File: src/rtl/sound_voice_mixer.sv
// Square-wave voice bank with per-note durations, mixed into one saturated, registered signed sample.
// Optional feature: define SOUND_DECAY_EN for a per-tick linear amplitude decay on each voice.
module sound_voice_mixer #(
    parameter int NUM_VOICES  = 4,
    parameter int DIV_W       = 20,
    parameter int DUR_W       = 16,
    parameter int TICK_DIV    = 50000,
    parameter int AMP_W       = 32,
    parameter int AMPLITUDE   = 100000000,
    parameter int DECAY_SHIFT = 6
) (
    input  logic                                                  clock,
    input  logic                                                  reset,
    input  logic                                                  cmd_valid,
    output logic                                                  cmd_ready,
    input  logic [((NUM_VOICES > 1) ? $clog2(NUM_VOICES) : 1)-1:0] cmd_voice,
    input  logic                                                  cmd_stop,
    input  logic [DIV_W-1:0]                                      cmd_half_period,
    input  logic [DUR_W-1:0]                                      cmd_duration,
    output logic [NUM_VOICES-1:0]                                 voice_active,
    output logic [NUM_VOICES-1:0]                                 voice_done,
    output logic signed [AMP_W-1:0]                               sound_out
);

    localparam int PRE_W = (TICK_DIV > 1) ? $clog2(TICK_DIV) : 1;
    localparam int SUM_W = AMP_W + 5;
    localparam logic [AMP_W-1:0] LEVEL_MAX  = AMP_W'(AMPLITUDE);
    localparam logic [AMP_W-1:0] DECAY_STEP = AMP_W'(AMPLITUDE >> DECAY_SHIFT);
    localparam logic signed [SUM_W-1:0] SAT_MAX =
        $signed({{(SUM_W - AMP_W + 1){1'b0}}, {(AMP_W - 1){1'b1}}});
    localparam logic signed [SUM_W-1:0] SAT_MIN =
        $signed({{(SUM_W - AMP_W + 1){1'b1}}, {(AMP_W - 1){1'b0}}});

    logic [PRE_W-1:0]      presc;
    logic                  tick;
    logic                  cmd_fire;
    logic                  cmd_load;

    logic [NUM_VOICES-1:0] active;
    logic [NUM_VOICES-1:0] phase;
    logic [NUM_VOICES-1:0] done;
    logic [DIV_W-1:0]      half [NUM_VOICES];
    logic [DIV_W-1:0]      cnt [NUM_VOICES];
    logic [DUR_W-1:0]      remain [NUM_VOICES];
    logic [AMP_W-1:0]      level [NUM_VOICES];

    logic signed [SUM_W-1:0] mix_sum;

    // Free-running duration tick; commands never disturb it.
    assign tick = (presc == PRE_W'(TICK_DIV - 1));

    always_ff @(posedge clock or posedge reset) begin
        if (reset) begin
            presc <= '0;
        end else if (tick) begin
            presc <= '0;
        end else begin
            presc <= presc + 1'b1;
        end
    end

    assign cmd_ready = ~reset;
    assign cmd_fire  = cmd_valid & cmd_ready & (int'(cmd_voice) < NUM_VOICES);
    assign cmd_load  = ~cmd_stop & (cmd_half_period >= DIV_W'(2));

    // A command to a voice takes priority over that voice's own timing in the same cycle.
    always_ff @(posedge clock or posedge reset) begin
        if (reset) begin
            active <= '0;
            phase  <= '0;
            done   <= '0;
            for (int v = 0; v < NUM_VOICES; v++) begin
                half[v]   <= '0;
                cnt[v]    <= '0;
                remain[v] <= '0;
            end
        end else begin
            done <= '0;
            for (int v = 0; v < NUM_VOICES; v++) begin
                if (cmd_fire && int'(cmd_voice) == v) begin
                    if (cmd_load) begin
                        active[v] <= 1'b1;
                        phase[v]  <= 1'b1;
                        cnt[v]    <= '0;
                        half[v]   <= cmd_half_period;
                        remain[v] <= cmd_duration;
                    end else begin
                        active[v] <= 1'b0;
                        phase[v]  <= 1'b0;
                    end
                end else if (active[v]) begin
                    if (cnt[v] == half[v] - 1'b1) begin
                        phase[v] <= ~phase[v];
                        cnt[v]   <= '0;
                    end else begin
                        cnt[v] <= cnt[v] + 1'b1;
                    end
                    if (tick && remain[v] != '0) begin
                        remain[v] <= remain[v] - 1'b1;
                        if (remain[v] == DUR_W'(1)) begin
                            active[v] <= 1'b0;
                            done[v]   <= 1'b1;
                        end
                    end
                end
            end
        end
    end

`ifdef SOUND_DECAY_EN
    always_ff @(posedge clock or posedge reset) begin
        if (reset) begin
            for (int v = 0; v < NUM_VOICES; v++) begin
                level[v] <= '0;
            end
        end else begin
            for (int v = 0; v < NUM_VOICES; v++) begin
                if (cmd_fire && cmd_load && int'(cmd_voice) == v) begin
                    level[v] <= LEVEL_MAX;
                end else if (active[v] && tick) begin
                    level[v] <= (level[v] > DECAY_STEP) ? level[v] - DECAY_STEP : '0;
                end
            end
        end
    end
`else
    logic unused_decay_step;
    assign unused_decay_step = ^DECAY_STEP;

    always_comb begin
        for (int v = 0; v < NUM_VOICES; v++) begin
            level[v] = LEVEL_MAX;
        end
    end
`endif

    // Five guard bits cover up to 16 full-scale voices before clamping.
    always_comb begin
        mix_sum = '0;
        for (int v = 0; v < NUM_VOICES; v++) begin
            if (active[v]) begin
                if (phase[v]) begin
                    mix_sum = mix_sum + $signed({{(SUM_W - AMP_W){1'b0}}, level[v]});
                end else begin
                    mix_sum = mix_sum - $signed({{(SUM_W - AMP_W){1'b0}}, level[v]});
                end
            end
        end
    end

    always_ff @(posedge clock or posedge reset) begin
        if (reset) begin
            sound_out <= '0;
        end else if (mix_sum > SAT_MAX) begin
            sound_out <= SAT_MAX[AMP_W-1:0];
        end else if (mix_sum < SAT_MIN) begin
            sound_out <= SAT_MIN[AMP_W-1:0];
        end else begin
            sound_out <= mix_sum[AMP_W-1:0];
        end
    end

    assign voice_active = active;
    assign voice_done   = done;

endmodule

File: config.mk
export PLATFORM = asap7
export DESIGN_NAME = sound_voice_mixer
export DESIGN_NICKNAME = d
export VERILOG_FILES = /design/src/rtl/sound_voice_mixer.sv
export SDC_FILE = /design/constraint.sdc
export NUM_CORES = 1
export LEC_CHECK = 0
export BUFFER_PORTS_ARGS = -buffer_cell BUFx4_ASAP7_75t_R
export CAP_MARGIN = 20
export CORE_MARGIN = 3
export CORE_UTILIZATION = 60
export CORNER = TC
export DETAILED_ROUTE_END_ITERATION = 6
export PLACE_DENSITY = 0.78
export REMOVE_ABC_BUFFERS = 1
export SETUP_SLACK_MARGIN = 5.0
export SYNTH_ARGS = -nofsm -noshare
export SYNTH_HDL_FRONTEND = slang
export SYNTH_SLANG_ARGS = --single-unit
File: constraint.sdc
# times in ps, capacitances in fF
create_clock -name clock -period 1460 [get_ports clock]
set_clock_uncertainty 5 [all_clocks]
set_input_delay 146 -clock clock [delete_from_list [all_inputs] [get_ports clock]]
set_output_delay 146 -clock clock [all_outputs]
set_load 3 [all_outputs]
==> out/metrics.cfg, run 1 <==
[run_status]
status=finished clean

[min_path]
min_to=cnt[58]
hold_depth=1
hp-start=cnt[58]
hold_class=reg2reg

[clock_network]
cts_resized=0
postCtsSetupBuffers=0
clock_latency_ps=99
cts_tree=built
root_buffer=BUFx4
cts_made_buffers=35
clock-sinks=264
hold_buffers=0
path_clk_slew_ps=15
htree_levels=2
cts.path.max_buffers=3

[cells_and_area]
synthToLayoutAreaGrowth_pct=9.15
final_cell_mix=264 x DFFASRHQNx1, 264 x TIEHIx1, 161 x AO21x1
fillers=2230
layout.cells.non_filler=2312
n_antenna_cell=0
nNetsFinal=2182
drive_gt1_share_pct=26.1
fin_util_pct=66.6

[logic_synthesis]
syn_avg_cell_area_um2=0.139
synth.distinct_cells=50
synth.cell_area_um2=260
async_flop_share_pct=100
ys_ff_latch=264
yosysSeqAreaShare_pct=38.4
yosys_warnings=1
synth_flop_cell=DFFASRHQNx1
postSynthCellCount=1873

[sta]
fin_setup_tns_ps=0
maxSlewViolCount=0
rsz0062_at_grt=false
tightest_slew_ps=284
finalCriticalPeriod_ps=591
fin_crit_sh_pct=40.5
whs_ps=56.1
relSlewSlack_pct=11.2
setup_viol=0
hold_violations=0
fmax_ghz=1.69

[worst_setup_path]
worstReg2RegEnd=remain[31]
r2r-start=voice_active[2]
cp.arrival_ps=657
worstSetupEndpointType=register
cp.required_ps=1526
r2r_cells=7
critPathKind=in2reg
critPathMaxFanout=81
rrSetupSlack_ps=919
startpoint_type=primary input

[routing]
drc=0
wl_um=5640
viasPerCell=8.22
dr.first_iter.drc_count=657
wl_per_cell_um=2.44
vias=19000
drtPass1Iterations=4
antenna_left=0

[power]
p_leak_nw=204
powerDensity_mw_per_mm2=2850
peakVddDrop_uv=1740
finalPower_uw=810

[global_routing]
m3_usage_pct=18.0
grt_max_degree=82
grt_overflow_total=0
grt_util_m2_pct=21.4
grt_pass1_wl_um=8720
grt_pass1_vias=16500
gr-usage-all-layers_pct=9.01
grt_busiest_layer=M2
grt_use_m4_pct=2.17

[job]
drv_cap=0

[place]
gp_congestion=0.567
portBuffers=74
dp_hpwl_um=4070
dp_cells=2253

[floorplan]
die_w_um=26.8
start_util_pct=61.0
die_h_um=26.8
row_count=76
dieArea_um2=720
pin_count=83
core_area_um2=427

[worst max-delay path, cell delays in order]
cell and delay [ps]:
BUFx4 27, INVx4 66, AND4x1 135, AND2x2 58, AO21x1 99, INVx1 55, AO21x1 35, AOI22x1 15
[flip-flops by register name (all words and copies together) (netlist names)]
register / cells
cnt: 80
half: 80
remain: 64
presc: 16
sound_out: 12
phase: 4
voice_active: 4
voice_done: 4
[power breakdown]
group          internal [mW]  total, mW  leakage, nW  switching, mW
Clock                  0.116      0.196         12.2         0.0800
Combinational          0.168      0.295          145          0.127
Sequential             0.246      0.319         46.8         0.0729
[kinds of logic after synthesis]
| group | share of synthesized area (%) |
|---|---|
| AO/OA/AOI/OAI | 21.8 |
| AND/OR/NAND/NOR | 25.0 |
| adder cells (fa/ha/maj) | 0.207 |
| buffers and inverters | 6.33 |
| XOR/XNOR | 8.19 |
| other | 0.0336 |
| flip-flops | 38.4 |
[metrics by stage]
step                cell area [um^2]  setup slack (ps)
finish                           284               869
global route                     284               851
CTS                              284               868
detailed placement               275               771
global placement                 275               783
floorplan                        262              1.28
[how the worst max path moves through the flow]
stage / end / from / depth (start not counted) / slack (ps)
after floorplan: remain[45] / reset / 7 / 1
after global routing: remain[45] / reset / 8 / 851
after CTS: remain[45] / reset / 8 / 868
final: remain[45] / reset / 8 / 869
after global placement: remain[45] / reset / 8 / 783
after detailed placement: remain[45] / reset / 8 / 771
[layer usage]
layer	up-vias	routed length [um]
M6	0	0
M1	6906	-
M7	-	0
M3	1312	2790
M2	10600	1980
M4	143	689
M5	4	186
[cells in the mapped netlist, types with 7 or more instances]
master	count	area share, %
OR4x1	43	1.7
AO221x1	10	0.56
OA211x2	11	0.49
OR2x2	35	1.2
NAND2x1	121	4.1
AND5x1	28	1.3
AO21x1	161	5.4
DFFASRHQNx1	264	38
OR3x1	64	2.2
AO32x1	27	1.2
XNOR2x2	64	3.9
BUFx6f	7	0.39
AOI22x1	10	0.56
BUFx3	10	0.34
XOR2x2	69	4.3
AND3x1	134	4.5
NOR2x1	56	1.9
AOI21x1	52	2.3
OR5x1	23	1.0
NAND3x1	15	0.92
INVx1	152	2.6
OAI22x1	11	0.62
OA21x2	131	5.1
AOI211x1	8	0.54
AO22x1	26	1.3
OAI21x1	43	1.9
AND2x2	76	2.6
BUFx2	103	2.9
AND4x1	69	2.7
[area by class of cell]
cell class / count / area [um^2] / share of cell area, %
clock inverter: 3 / 0.262 / 0.0923
tap: 152 / 4.43 / 1.56
clock buffer: 56 / 8.86 / 3.12
timing repair buffer: 81 / 8.16 / 2.87
inverter: 153 / 6.77 / 2.38
sequential: 264 / 100 / 35.2
tie: 272 / 11.9 / 4.19
multi-input combinational: 1331 / 144 / 50.6
No activity file was read; power rests on OpenSTA's default activity.
==> run 2: changes to the inputs <==
==> constraint.sdc (replaced) <==
# times in ps, capacitances in fF
create_clock -name clock -period 570 [get_ports clock]
set_clock_uncertainty 5 [all_clocks]
set_input_delay 57 -clock clock [delete_from_list [all_inputs] [get_ports clock]]
set_output_delay 57 -clock clock [all_outputs]
set_load 3 [all_outputs]
==> out/metrics.cfg, run 2 (synthesized netlist as in run 1, its figures left out) <==
[power]
peakVddDrop_uv=3740  ; was 1740 uV
combPwrFrac_pct=37.2  ; was 36.4%
sw_frac_of_total_pct=35.0  ; was 34.6%
finalPower_mw=2.07  ; was 810 uW
seq_power_share_pct=39.2  ; was 39.4%
power_switching_uw=726  ; was 280 uW
p_int_mw=1.35  ; was 530 uW
p_leak_nw=210  ; was 204 nW
powerDensity_mw_per_mm2=7150  ; was 2850 mW/mm^2
clock_power_share_pct=23.7  ; was 24.2%

[sta]
setup_viol=0  ; unchanged
fmax_ghz=2.04
fin_setup_tns_ps=0  ; unchanged
fin_crit_sh_pct=85.9
hold_violations=0  ; unchanged
whs_ps=6.97  ; was 56.1 ps
relSlewSlack_pct=14.8  ; was 11.2%
maxSlewViolCount=0  ; unchanged
finalCriticalPeriod_ps=489
rsz0062_at_grt=false  ; unchanged
tightest_slew_ps=273  ; was 284 ps

[floorplan]
core_area_um2=427  ; unchanged
dieArea_um2=720  ; unchanged
pin_count=83  ; unchanged
row_count=76  ; unchanged
die_h_um=26.8  ; unchanged
start_util_pct=61.0  ; unchanged
die_w_um=26.8  ; unchanged

[worst_setup_path]
startpoint_type=register  ; was primary input
critPathKind=reg2reg  ; was in2reg
critPathMaxFanout=17  ; was 81
worstSetupEndpointType=register  ; unchanged
cp.arrival_ps=576  ; was 657 ps
cp.required_ps=656  ; was 1526 ps

[cells_and_area]
synthToLayoutAreaGrowth_pct=11.4  ; was 9.15%
n_antenna_cell=0  ; unchanged
nNetsFinal=2259  ; was 2,182
final_cell_mix=264 x DFFASRHQNx1, 264 x TIEHIx1, 161 x AO21x1  ; unchanged
reg_top3=cnt (80), half (80), remain (64)  ; unchanged
drive_gt1_share_pct=28.7  ; was 26.1%

[clock_network]
cts_tree=built  ; unchanged
postCtsSetupBuffers=0  ; unchanged
root_buffer=BUFx4  ; unchanged
clock-sinks=264  ; unchanged
cts_made_buffers=35  ; unchanged
clock_latency_ps=101  ; was 99 ps
cts_resized=0  ; unchanged
cts.path.max_buffers=3  ; unchanged
path_clk_slew_ps=16  ; was 15 ps
htree_levels=2  ; unchanged

[routing]
wl_per_cell_um=2.35  ; was 2.44 um
highest_layer=M6
drtPass1Iterations=4  ; unchanged
antenna_left=0  ; unchanged
viasPerCell=8.03  ; was 8.22
vias=19200  ; was 19,000
wl_m2_um=1990  ; was 1980 um
dr_wl_m3_um=2760  ; was 2790 um
dr.first_iter.drc_count=587  ; was 657
drc=0  ; unchanged
wl_um=5620  ; was 5640 um
route.m4.wl_um=710  ; was 689 um

[global_routing]
gr-usage-all-layers_pct=8.98  ; was 9.01%
grt_max_degree=126  ; was 82
grt_pass1_wl_um=8760  ; was 8720 um
grt_overflow_total=0  ; unchanged
grt_pass1_vias=16800  ; was 16,500

[run_status]
status=finished clean  ; unchanged

[min_path]
hold_class=in2reg  ; was reg2reg

[job]
drv_cap=0  ; unchanged

[place]
gp_congestion=0.577  ; was 0.567
portBuffers=74  ; unchanged
dp_hpwl_um=4030  ; was 4070 um

run 2: area by class of cell:
| type | count | area, um^2 |
|---|---|---|
| clock inverter | 8 | 0.642 |
| inverter | 153 | 6.77 |
| fill | 2229 | 137 |
| tie | 272 | 11.9 |
| clock buffer | 53 | 8.28 |
| multi-input combinational | 1331 | 144 |
| tap | 152 | 4.43 |
| timing repair buffer | 158 | 14.2 |
| sequential | 264 | 100 |
run 2: path summary, 6_finish.rpt:
| path | from | endpoint | slack (ps) | depth (start not counted) |
|---|---|---|---|---|
| worst min register to register | remain[35] | remain[35] | 55 | 1 |
| worst max register to register | half[20] | cnt[37] | 81 | 8 |
| worst max-delay path | half[20] | cnt[37] | 81 | 8 |
| worst min-delay path | cmd_half_period[18] | half[38] | 7 | 3 |
| min in group asynchronous | reset | voice_active[0] | 13 | 4 |
| max in group asynchronous | reset | cnt[45] | 394 | 5 |
run 2: repair_timing:
| action | 4_1_cts | 5_1_grt |
|---|---|---|
| setup endpoints to repair | 0 | 0 |
| endpoints found under the hold margin | 123 | 49 |
| hold buffers | 45 | 18 |
run 2: metal layers:
metal / vias up / global-route usage [%]
M7: - / 0
M6: 0 / 0
M5: 2 / 1.82
M4: 129 / 2.34
M3: 1369 / 17.7
M2: 10600 / 21.7
M1: 7062 / -
run 2: critical path, stage by stage (launching register included):
cell         delay [ps]
DFFASRHQNx1          86
AND4x1               99
AND4x1               62
XNOR2x2              40
OR3x1                31
OR5x1                50
OA21x2               47
AO21x1               31
AO22x2               26
run 2: power by group through the flow:
| stage | clock network (mW) | registers (mW) | logic, mW |
|---|---|---|---|
| 4_1_cts | 0.494 | 0.809 | 0.768 |
| 2_1_floorplan | 0 | 0.804 | 0.639 |
| 3_3_place_gp | 0 | 0.816 | 0.750 |
| 6_report | 0.491 | 0.812 | 0.771 |
| 3_5_place_dp | 0 | 0.819 | 0.761 |
| 5_1_grt | 0.515 | 0.822 | 0.806 |
run 2: through the flow:
stage | utilization [%] | cell area, um^2 | instances | setup slack (ps)
finish | 68.0 | 290 | 2391 | 80.6
global route | 68.0 | 290 | 2391 | 69.5
CTS | 67.7 | 289 | 2373 | 83.4
detailed placement | 64.8 | 277 | 2267 | 89.2
global placement | 64.8 | 277 | 2267 | 98.6
floorplan | - | 262 | 2020 | -800
